--- src/rtl/dst_pipe.sv ---
// Destination-register tracking through EX/MEM/WB with stall bubbles, flush,
// combinational operand-forwarding selects and a saturating bubble counter.
module dst_pipe #(
  parameter int WIDTH = 32,
  parameter int REGW  = 5,
  parameter int CNTW  = 8
) (
  input  logic             clk,
  input  logic             rst,
  input  logic [WIDTH-1:0] dst_in,
  input  logic             wen_in,
  input  logic             stall,
  input  logic             flush,
  input  logic [REGW-1:0]  src_a,
  input  logic [REGW-1:0]  src_b,
  output logic [WIDTH-1:0] dst_ex,
  output logic [WIDTH-1:0] dst_mem,
  output logic [WIDTH-1:0] dst_wb,
  output logic             wen_ex,
  output logic             wen_mem,
  output logic             wen_wb,
  output logic [1:0]       fwd_a,
  output logic [1:0]       fwd_b,
  output logic [CNTW-1:0]  bubble_cnt
);

  function automatic logic [CNTW-1:0] sat_inc(input logic [CNTW-1:0] v);
    return (&v) ? v : v + CNTW'(1);
  endfunction

  // A zero index is the hardwired r0 and never needs forwarding.
  function automatic logic [1:0] fwd_sel(
    input logic [REGW-1:0] src,
    input logic            w_ex,  input logic [REGW-1:0] d_ex,
    input logic            w_mem, input logic [REGW-1:0] d_mem,
    input logic            w_wb,  input logic [REGW-1:0] d_wb
  );
    if (src == '0)                  return 2'b00;
    else if (w_ex  && d_ex  == src) return 2'b01;
    else if (w_mem && d_mem == src) return 2'b10;
    else if (w_wb  && d_wb  == src) return 2'b11;
    else                            return 2'b00;
  endfunction

  logic wen_q;
  assign wen_q = wen_in & (dst_in[REGW-1:0] != '0);

  // Decode -> EX -> MEM -> WB
  always_ff @(posedge clk or posedge rst) begin
    if (rst) begin
      dst_ex     <= '0;
      dst_mem    <= '0;
      dst_wb     <= '0;
      wen_ex     <= 1'b0;
      wen_mem    <= 1'b0;
      wen_wb     <= 1'b0;
      bubble_cnt <= '0;
    end else if (flush) begin
      dst_ex  <= '0;
      wen_ex  <= 1'b0;
      dst_mem <= '0;
      wen_mem <= 1'b0;
      dst_wb  <= dst_mem;
      wen_wb  <= wen_mem;
    end else begin
      dst_wb  <= dst_mem;
      wen_wb  <= wen_mem;
      dst_mem <= dst_ex;
      wen_mem <= wen_ex;
      if (stall) begin
        dst_ex     <= '0;
        wen_ex     <= 1'b0;
        bubble_cnt <= sat_inc(bubble_cnt);
      end else begin
        dst_ex <= dst_in;
        wen_ex <= wen_q;
      end
    end
  end

  assign fwd_a = fwd_sel(src_a, wen_ex, dst_ex[REGW-1:0], wen_mem, dst_mem[REGW-1:0],
                         wen_wb, dst_wb[REGW-1:0]);
  assign fwd_b = fwd_sel(src_b, wen_ex, dst_ex[REGW-1:0], wen_mem, dst_mem[REGW-1:0],
                         wen_wb, dst_wb[REGW-1:0]);

endmodule

--- config.mk ---
export PLATFORM = ihp-sg13g2
export DESIGN_NAME = dst_pipe
export DESIGN_NICKNAME = d
export VERILOG_FILES = /design/src/rtl/dst_pipe.sv
export SDC_FILE = /design/constraint.sdc
export NUM_CORES = 1
export LEC_CHECK = 0
export ABC_AREA = 1
export BUFFER_PORTS_ARGS = -buffer_cell sg13g2_buf_2
export CORE_UTILIZATION = 44
export CTS_CLUSTER_SIZE = 4
export DETAILED_ROUTE_END_ITERATION = 6
export PLACE_DENSITY = 0.87
export SLEW_MARGIN = 20
export SYNTH_ARGS = -nofsm -noshare
export SYNTH_HDL_FRONTEND = slang
export SYNTH_SLANG_ARGS = --single-unit
--- constraint.sdc ---
create_clock -name clk -period 2.15 [get_ports clk]
set_input_delay 0.1075 -clock clk [delete_from_list [all_inputs] [get_ports clk]]
set_output_delay 0.1075 -clock clk [all_outputs]
set_load 0.03 [all_outputs]
==> results of run 1 <==
-- worst paths after layout --
path / to / depth (start not counted)
max: fwd_b[0] / 6
min: dst_ex[30] / 2
max reg2reg: bubble_cnt[6] / 5
min reg2reg: dst_wb[17] / 0
max in group asynchronous: dst_wb[27] / 5
min in group clk: dst_ex[12] / 3
-- worst max-delay path, cell delays in order, from the launching register on --
cell	delay, ns
dfrbpq_1	0.23
xnor2_1	0.11
nand3_1	0.11
nor2_1	0.10
nand2_1	0.07
a21oi_1	0.08
buf_2	0.13
-- per-layer routing --
metal | wire, um | vias to the layer above | global-route usage
Metal1 | - | 1540 | -
Metal2 | 8900 | 1342 | 0.223
Metal3 | 6080 | 76 | 0.111
Metal4 | 482 | 0 | 0.00397
Metal5 | 0 | - | 0
-- final cells by class --
type / instances / area share
Sequential cell: 107 / 0.544
Timing Repair Buffer: 217 / 0.224
Multi-Input combinational cell: 179 / 0.173
Clock buffer: 17 / 0.0407
Inverter: 27 / 0.0154
Clock inverter: 5 / 0.00282
-- power breakdown --
group          total [mW]  internal [mW]  switching (mW)
clock                1.01          0.568           0.446
sequential           2.87           2.81          0.0531
combinational       0.419          0.180           0.239
-- cell usage after synthesis --
cell type	number	share of area
nand2_1	23	0.023
xor2_1	7	0.014
inv_1	27	0.021
nand2_2	2	0.0031
nor2_2	1	0.0015
nor3_1	5	0.0064
nor2_1	29	0.030
nor3_2	1	0.0023
nand2b_1	4	0.0051
buf_2	1	0.0013
nand3_1	10	0.013
nand4_1	4	0.0061
buf_1	6	0.0061
dfrbpq_1	107	0.74
o21ai_1	9	0.011
nor2b_1	65	0.083
nor4_1	1	0.0015
buf_4	1	0.0020
xnor2_1	14	0.029
a21oi_1	4	0.0051
-- what timing repair did --
item,CTS,global route
setup endpoints to repair,0,0
endpoints found under the hold margin,33,0
hold buffers,33,0
-- layout by cell type (no fill, tap or decap), drive strengths merged --
cell type / count
nand2b: 4
nand4: 4
nor4: 1
nor3: 6
inv: 32
nand3: 10
nor2b: 65
o21ai: 9
nand2: 25
buf: 201
xor2: 7
dfrbpq: 107
dlygate4sd3: 33
xnor2: 14
nor2: 30
a21oi: 4
-- sequential cells by signal, summed over array words and instances (netlist names) --
name and count:
dst_mem 32, wen_ex 1, bubble_cnt 8, wen_wb 1, dst_ex 32, wen_mem 1, dst_wb 32
-- cell families after synthesis --
| logic type | share of synthesized area |
|---|---|
| AND/OR/NAND/NOR | 0.175 |
| flip-flops | 0.736 |
| buffers and inverters | 0.0301 |
| XOR/XNOR | 0.0428 |
| AO/OA/AOI/OAI | 0.0166 |
-- through the flow --
| step | area, um2 | hold slack [ns] | std cells | utilization |
|---|---|---|---|---|
| 2_1_floorplan | 7120 | 0.195 | 321 | - |
| 3_3_place_gp | 8680 | 0.197 | 497 | 0.549 |
| 3_5_place_dp | 8680 | 0.195 | 497 | 0.549 |
| 4_1_cts | 9640 | 0.0122 | 552 | 0.610 |
| 5_1_grt | 9640 | 0.0116 | 552 | 0.610 |
| 6_report | 9640 | 0.0184 | 552 | 0.610 |
==> results.md, run 1 <==
* Netlist cell types at 20
* FILL cells at 769
* Slew Viols, Final at 0
* Clock skew at 0.00274 ns
* Clock latency on the worst-skew pair at 0.33 ns
* Number of buffers created by CTS at 17
* Maximum VDD drop at roughly 5700 uV
* Largest net degree at the start of global routing at 17
* Htree depth at 4
* Final hold vios at 0
* YS warnings at 1
* Worst R2R Start: bubble_cnt[0]
* PnR worst setup slack at about 0.9 ns
* Antenna violations before repair at 0
* Initial DRC Count at between 150 and 200
* ANT nets after route at 0
* Final Setup Violations at 0
* Mapped cell area at between 7000 and 8000 um2
* Clock transition at path regs at roughly 0.04 ns
* Antenna Cells at 0
* Initial core utilization at 0.451
* Cell count after synthesis at approximately 320
* Max Cap Viol at 0
* CP Data Required Time at between 2 and 2.5 ns
* Die ar. at 26300 um2
* Number of global-route vias before repair at 3188
* Slew headroom at 0.903
* Setup crit end kind: output pin
* Min-delay worst type: input port to asynchronous set/reset pin
* DR WL/cell at about 28 um
* Final wirelength at 15500 um
* Total Power at 4.30 mW
* Well Taps at 0
* Worst setup path class: register to output pin
* Share of cells above drive strength 1 at 0.326
* Routed vias/inst at roughly 5.4
* Mean Syn Cell Area at around 22 um2
* Worst-Margin Slew at 0.243 ns
* Worst R2R Setup Slack at approximately 1.2 ns
* Critical Path AT at ~1.2 ns
* P&R area growth vs syn at 35.3%
* Startpoint types: register
* Die W at 162 um
* # IOs at about 160
* Seq/Total Area, Yosys at 0.736
* I/O Buffers at approximately 160
* Crit path time final at between 1 and 1.5 ns
* Post-place setup slack at about 1.1 ns
* Setup tns final at 0 ns
* DP HPWL at between 10000 and 15000 um
* Post-CTS resize count at 0
* Drc violations at 0
* CTS tree: built
* Multi-input logic area at approximately 1700 um2
* Clock root cell: buf_4
* Synthesized flop and latch total at around 110
* Violated checks: fanout limit
* Via count at slightly below 3000
* First-pass GRT wire length at 23500 um
* Pwr Density at about 450 nW/um2
* RSZ-0062 raised after global routing: false
* Run status: finished with violations
* Final nets at 596
* CTS max path bufs at 2
* Remaining Overflow, GRT at 0
* Die height at between 150 and 200 um
* Core region area at between 15000 and 20000 um2
* Crit path launch: dst_wb[3]
* Crit share post-route at 0.593
* DRT Pass-1 Iters at 4
* CP Max Fanout at 3
* Leak at around 460 nW
* Num rows at 33
* Total GRT Usage at 0.0813
* Fmax achieved at 785 MHz
* Setup repair bufs after CTS at 0
* GP Congestion at 0.557
* Register area at ~5200 um2
* Max-fanout violation count at 1
* Post-Syn Nets at approximately 370
* Clock sinks at between 100 and 150
Power figures use the tool's default switching activity.
==> run 2: changes to the inputs <==
==> constraint.sdc (replaced) <==
create_clock -name clk -period 1.1 [get_ports clk]
set_input_delay 0.055 -clock clk [delete_from_list [all_inputs] [get_ports clk]]
set_output_delay 0.055 -clock clk [all_outputs]
set_load 0.03 [all_outputs]
==> run 2 against run 1 <==
Against the previous run:
- the flow finishes with violations (fanout limit, setup timing)
- design area increased by 2.2%
- die area unchanged
- final cell count increased by 2.0%
- clock skew increased by 0.0021 ns
- sequential power increased by 95%
- total power increased by 97%
- critical path type unchanged
- combinational power increased by 110%
- global-route usage about the same
- critical path depth increased by 3
- worst setup slack got worse by 0.99 ns
- core utilization increased by 1.3 points
==> results.md, run 2 (synthesized netlist as in run 1, its figures left out) <==
* Run status: finished with violations (unchanged)
* Violated checks: fanout limit, setup timing (was fanout limit)
* Final wirelength at 15800 um (was 15500 um)
* FILL cells at 748 (was 769)
* Register area at 5260 um2 (was 5240 um2)
* Core Util, Final at 0.623 (was 0.610)
* Critical Path AT at 1.16 ns (was 1.17 ns)
* Worst-Margin Slew at 0.234 ns (was 0.243 ns)
* Placed instance count at 500 (was 497)
* Largest net degree at the start of global routing at 17 (unchanged)
* Drc violations at 0 (unchanged)
* Core region area at 15800 um2 (unchanged)
* DRT Pass-1 Iters at 4 (unchanged)
* Max-fanout violation count at 1 (unchanged)
* R2r worst-path depth at 6 (was 5)
* CP Max Fanout at 4 (was 3)
* Clock sinks at 107 (unchanged)
* Slew Viols, Final at 0 (unchanged)
* Clock latency on the worst-skew pair at 0.33 ns (about the same)
* I/O Buffers at 157 (unchanged)
* First-pass GRT wire length at 23400 um (was 23500 um)
* Min-delay worst type: register to register (was input port to asynchronous set/reset pin)
* Largest registers: dst_ex x32, dst_mem x32, dst_wb x32 (unchanged)
* Worst path max stage delay at 0.20 ns (was 0.23 ns)
* Multi-input logic area at 1680 um2 (was 1670 um2)
* WHS at 0.206 ns (was 0.0184 ns)
* DR WL/cell at 28.1 um (was 28.0 um)
* Hold path startpoint: dst_mem[9]
* P&R area growth vs syn at 38.2% (was 35.3%)
* Via count at 2933 (was 2958)
* Die W at 162 um (unchanged)
* Total GRT Usage at 0.0816 (was 0.0813)
* Final nets at 607 (was 596)
* Remaining Overflow, GRT at 0 (unchanged)
* Commonest cells after routing, fill and taps aside: buf_2 (164), dfrbpq_1 (98), nor2b_1 (65) (was buf_2 (158), dfrbpq_1 (107), nor2b_1 (65))
* Num rows at 33 (unchanged)
* Sequence of cells on the critical path: inv_4 > buf_1 > nand2_1 > o21ai_1 > nor2_1 > nand3_1 > nand2_1 > nor2_1 > buf_2 (was xnor2_1 > nand3_1 > nor2_1 > nand2_1 > a21oi_1 > buf_2)
* Well Taps at 0 (unchanged)
* CTS tree: built (unchanged)
* CP Data Required Time at 1.04 ns (was 2.04 ns)
* Total Power at 8.46 mW (was 4.30 mW)
* Setup tns final at -0.375 ns (was 0 ns)
* Number of buffers created by CTS at 17 (unchanged)
* Crit path launch: dst_ex[1] (was dst_wb[3])
* Crit share post-route at 1.10
* Pwr Density at 859 nW/um2 (was 446 nW/um2)
* Number of global-route vias before repair at 3052 (was 3188)
* Final Setup Violations at 4 (was 0)
* Clock root cell: buf_4 (unchanged)
* Slowest CP cell: dfrbpq_2 (was dfrbpq_1)
* Share of cells above drive strength 1 at 0.364 (was 0.326)
* Max Cap Viol at 0 (unchanged)
* PnR worst setup slack at -0.112 ns (was 0.876 ns)
* CTS max path bufs at 2 (unchanged)
* Worst R2R Start: bubble_cnt[0] (unchanged)
* Maximum VDD drop at 13600 uV (was 5680 uV)
* Antenna violations before repair at 0 (unchanged)
* Crit path time final at 1.21 ns
* Most common cell after layout, fill and taps aside: buf_2 (unchanged)
* Slew headroom at 0.907 (was 0.903)
* Fmax achieved at about 830 MHz
* Final hold vios at 0 (unchanged)
* DP HPWL at 11900 um (about the same)
* Antenna Cells at 0 (unchanged)
* Non-Filler Instances at 563 (was 552)
* Clock transition at path regs at 0.04 ns (about the same)
* Routed vias/inst at 5.21 (was 5.36)
* ANT nets after route at 0 (unchanged)
* Initial core utilization at 0.451 (unchanged)
* Setup crit end kind: output pin (unchanged)
* Startpoint types: register (unchanged)
* Hold path depth at 0
* Clock skew at 0.00488 ns (was 0.00274 ns)
* Worst setup path class: register to output pin (unchanged)
* RSZ-0062 raised after global routing: true (was false)
* Die height at 162 um (unchanged)
* # IOs at 158 (unchanged)
* GP Congestion at 0.572 (was 0.557)
* Die ar. at 26300 um2 (unchanged)
* Htree depth at 4 (unchanged)
* Initial DRC Count at 148 (was 173)
* Leak at 454 nW (was 460 nW)
==> run 2: cell count changes in the layout (fill, tap and decap cells not counted), moves of 2 or more <==
| cell | delta |
|---|---|
| dfrbpq_1 | -9 |
| dfrbpq_2 | +9 |
| buf_2 | +6 |
| dlygate4sd3_1 | +4 |
| inv_1 | -3 |
| inv_4 | +3 |
| buf_1 | -2 |
| buf_4 | +2 |
==> run 2: final timing paths <==
path | endpoint | slack, ns
setup reg to reg | bubble_cnt[2] | 0.10
hold / removal | dst_wb[9] | 0.21
max in group asynchronous | wen_wb | 0.29
min in group asynchronous | dst_mem[20] | 0.34
setup / recovery | fwd_b[1] | -0.11
hold reg to reg | dst_wb[9] | 0.21
==> run 2: worst max-delay path, delay by kind of cell, from the launching register on <==
| family | cells | cell delay (ns) |
|---|---|---|
| AOI/OAI and AO/OA | 1 | 0.05 |
| DFF | 1 | 0.20 |
| buffers and inverters | 3 | 0.21 |
| and+or+nand+nor | 5 | 0.36 |
==> run 2: per-stage QoR <==
step	cell area [um2]	setup slack (ns)
6_report	9840	-0.112
5_1_grt	9840	-0.223
4_1_cts	9780	-0.126
3_5_place_dp	8730	0.127
3_3_place_gp	8730	0.228
2_1_floorplan	7130	0.170
==> run 2: final cells by class <==
| class | count | area share |
|---|---|---|
| clock inverters | 5 | 0.00276 |
| multi-input cells | 179 | 0.171 |
| inverters | 27 | 0.0168 |
| clock buffers | 17 | 0.0398 |
| flip-flops and latches | 107 | 0.534 |
| repair buffers | 228 | 0.236 |
==> run 2: power by group <==
group          switching (mW)  total [mW]  internal [mW]
registers               0.100        5.60           5.50
logic                   0.489       0.859          0.370
clock network           0.887        2.00           1.11
total                    1.48        8.46           6.98
==> run 2: metal layers <==
layer   vias up  wire [um]  GRT usage
Metal5        -          0          0
Metal4        0        266    0.00242
Metal3       44       6260      0.115
Metal2     1324       9310      0.222
Metal1     1565          -          -
==> run 2: timing repair <==
action,CTS,global route
gates resized for setup,12,8
endpoints found under the hold margin,37,5
hold buffers,36,1
setup buffers,1,3
pin swaps,9,7
endpoints found under the setup margin,4,5
==> run 3: changes to the inputs <==
--- a/config.mk
+++ b/config.mk
@@ -5,7 +5,6 @@
 export SDC_FILE = /design/constraint.sdc
 export NUM_CORES = 1
 export LEC_CHECK = 0
-export ABC_AREA = 1
 export BUFFER_PORTS_ARGS = -buffer_cell sg13g2_buf_2
 export CORE_UTILIZATION = 44
 export CTS_CLUSTER_SIZE = 4
==> run 3 against run 2 <==
Against the previous run:
- the run still ends with fanout limit, setup timing unresolved
- count of clock-buffer cells in the layout is the same
- die area shrank 1.5%
- clock power shrank 2%
- clock skew shrank 0.0014 ns
- highest routed layer unchanged
- final cell count shrank 6.2%
- register-to-register slack gained 0.05 ns
- via count shrank 5.1%
- first-iteration DRC count shrank 14%
==> results.md, run 3 <==
* Run status: finished with violations (unchanged)
* Violated checks: fanout limit, setup timing (unchanged)
* Largest registers: dst_ex x32, dst_mem x32, dst_wb x32 (unchanged)
* Remaining Overflow, GRT at 0 (unchanged)
* First-pass GRT wire length at 22800 um (was 23400 um)
* Max-fanout violation count at 1 (unchanged)
* Top delay family on crit path: simple AND/OR/NAND/NOR gates (unchanged)
* Synth cell count leaders: dfrbpq_1 (107), and2_1 (40), nor2b_1 (34), xor2_1 (24), nor4_1 (9) (was dfrbpq_1 (107), nor2b_1 (65), nor2_1 (29), inv_1 (27), nand2_1 (23))
* PnR worst setup slack at -0.151 ns (was -0.112 ns)
* Final Setup Violations at 4 (unchanged)
* Initial DRC Count at 128 (was 148)
* Min-delay worst type: input port to asynchronous set/reset pin (was register to register)
* Htree depth at 4 (unchanged)
* Clock sinks at 107 (unchanged)
* Routed vias/inst at 5.27 (was 5.21)
* # IOs at 158 (unchanged)
* Drc violations at 0 (unchanged)
* Worst setup path class: register to output pin (unchanged)
* Placed instance count at 458 (was 500)
* RSZ-0062 raised after global routing: true (unchanged)
* Bufs and invs on worst path at 1 (was 3)
* Final hold vios at 0 (unchanged)
* Well Taps at 0 (unchanged)
* Share of cells above drive strength 1 at 0.379 (was 0.364)
* Fmax achieved at 799 MHz (was 825 MHz)
* FILL cells at 680 (was 748)
* CTS max path bufs at 2 (unchanged)
* Clock root cell: buf_4 (unchanged)
* Commonest cells after routing, fill and taps aside: buf_2 (162), dfrbpq_1 (96), and2_1 (40) (was buf_2 (164), dfrbpq_1 (98), nor2b_1 (65))
* Antenna violations before repair at 0 (unchanged)
* Number of buffers created by CTS at 17 (unchanged)
* Core Util, Final at 0.645 (was 0.623)
* Die W at 161 um (was 162 um)
* DP HPWL at 11700 um (was 11900 um)
* Post-place setup slack at 0.0701 ns (was 0.127 ns)
* Sequence of cells on the critical path: xor2_1 > nor4_2 > nand3_1 > o21ai_1 > buf_2 (was inv_4 > buf_1 > nand2_1 > o21ai_1 > nor2_1 > nand3_1 > nand2_1 > nor2_1 > buf_2)
* Maximum VDD drop at 24900 uV (was 13600 uV)
* Final instance area at 9770 um2 (was 9840 um2)
* DRT Pass-1 Iters at 4 (unchanged)
* YS warnings at 1 (unchanged)
* Setup crit end kind: output pin (unchanged)
* I/O Buffers at 157 (unchanged)
* Area contributors post-synth: dfrbpq_1 (75%), and2_1 (5.2%), xor2_1 (5.0%), nor2b_1 (4.4%), nor4_1 (1.4%) (was dfrbpq_1 (74%), nor2b_1 (8.3%), nor2_1 (3.0%), xnor2_1 (2.9%), nand2_1 (2.3%))
* Via count at 2782 (was 2933)
* Mean Syn Cell Area at 25.3 um2 (was 22.2 um2)
* Cell count after synthesis at 276 (was 321)
* Final nets at 572 (was 607)
* Seq/Total Area, Yosys at 0.750 (was 0.736)
* Pwr Density at 860 nW/um2 (was 859 nW/um2)
* Critical Path AT at 1.20 ns (was 1.16 ns)
* Area after DPL at 8600 um2 (was 8730 um2)
* Post-synth top area share at 0.750 (was 0.736)
* Slew headroom at 0.896 (was 0.907)
* Worst path max stage delay at 0.20 ns (about the same)
* CP Max Fanout at 3 (was 4)
* Startpoint types: register (unchanged)
* Non-Filler Instances at 528 (was 563)
* CTS tree: built (unchanged)
* Crit share post-route at 1.14 (was 1.10)
* GP Congestion at 0.569 (was 0.572)
* Die height at 161 um (was 162 um)
* Most common cell after layout, fill and taps aside: buf_2 (unchanged)
* Clock transition at path regs at 0.04 ns (about the same)
* Worst-Margin Slew at 0.261 ns (was 0.234 ns)
* Die ar. at 25900 um2 (was 26300 um2)
* Final wirelength at 15200 um (was 15800 um)
* P&R area growth vs syn at 39.8% (was 38.2%)
* Clock latency on the worst-skew pair at 0.33 ns (about the same)
* Leak at 418 nW (was 454 nW)
* ANT nets after route at 0 (unchanged)
* Initial core utilization at 0.461 (was 0.451)
* Clock skew at 0.00344 ns (was 0.00488 ns)
* Number of global-route vias before repair at 2994 (was 3052)
* Antenna Cells at 0 (unchanged)
* Top_reg_cell synth: dfrbpq_1 (unchanged)
* Slew Viols, Final at 0 (unchanged)
* Count leader, synth: dfrbpq_1 (unchanged)
* Netlist cell types at 24 (was 20)
* Max Cap Viol at 0 (unchanged)
* Total GRT Usage at 0.0794 (was 0.0816)
* CP Data Required Time at 1.04 ns (about the same)
* Synth area leader: dfrbpq_1 (unchanged)
* Synthesized flop and latch total at 107 (unchanged)
* Num rows at 32 (was 33)
* Slowest CP cell: dfrbpq_2 (unchanged)
* Core region area at 15200 um2 (was 15800 um2)
* Largest net degree at the start of global routing at 17 (unchanged)
* Crit path time final at 1.25 ns (was 1.21 ns)
* DR WL/cell at 28.7 um (was 28.1 um)
* Post-Syn Nets at 323 (was 368)
* Mapped cell area at 6990 um2 (was 7120 um2)
## run 3: through the flow
step / setup TNS [ns] / power (mW) / hold WS, ns
floorplan: 0 / 6.06 / 0.142
global placement: 0 / 6.36 / 0.195
detailed placement: 0 / 6.40 / 0.196
CTS: -0.613 / 8.47 / 0.0443
global route: -0.974 / 8.68 / 0.0497
finish: -0.574 / 8.40 / 0.0616
## run 3: worst paths after layout
path	endpoint	slack, ns	depth (start not counted)	start
min reg2reg	dst_wb[15]	0.20	0	dst_mem[15]
max in group asynchronous	dst_mem[23]	0.63	5	rst
min	dst_ex[11]	0.06	3	rst
max reg2reg	bubble_cnt[5]	0.15	3	bubble_cnt[1]
min in group clk	dst_wb[15]	0.20	0	dst_mem[15]
max	fwd_a[0]	-0.15	5	dst_ex[3]
## run 3: what timing repair did
item | 4_1_cts | 5_1_grt
hold buffers | 35 | 0
hold endpoints to repair | 38 | 0
pin swaps | 9 | 6
setup buffers | 8 | 5
setup endpoints to repair | 4 | 5
cloned | 0 | 0
resized for setup | 16 | 2
## run 3: final cells by class
cell class / count / area (um2) / share of cell area
Clock buffer: 17 / 392 / 0.0401
Clock inverter: 5 / 27.2 / 0.00279
Inverter: 7 / 43.5 / 0.00446
Multi-Input combinational cell: 155 / 1710 / 0.175
Sequential cell: 107 / 5260 / 0.539
Timing Repair Buffer: 237 / 2340 / 0.239
## run 3: tightest hold or removal path, stage by stage
cell   delay (ns)
buf_2        0.07
inv_4        0.05
buf_1        0.10
## run 3: power breakdown
group / internal (mW) / switching [mW] / total (mW)
Combinational: 0.352 / 0.465 / 0.817
Sequential: 5.51 / 0.115 / 5.62
Clock: 1.11 / 0.852 / 1.96
Total: 6.97 / 1.43 / 8.40
## run 3: logic make-up after synthesis
logic type	Yosys count	share of synthesized area
AO/OA/AOI/OAI	12	0.0182
multiplexers	4	0.0104
buffers and inverters	14	0.0151
XOR/XNOR	30	0.0623
flip-flops	107	0.750
AND/OR/NAND/NOR	109	0.144
## run 3: metal layers
layer | routed length [um] | vias to the layer above | track usage
Metal1 | - | 1486 | -
Metal2 | 9040 | 1235 | 0.218
Metal3 | 5880 | 61 | 0.111
Metal4 | 256 | 0 | 0.000873
Metal5 | 0 | - | 0
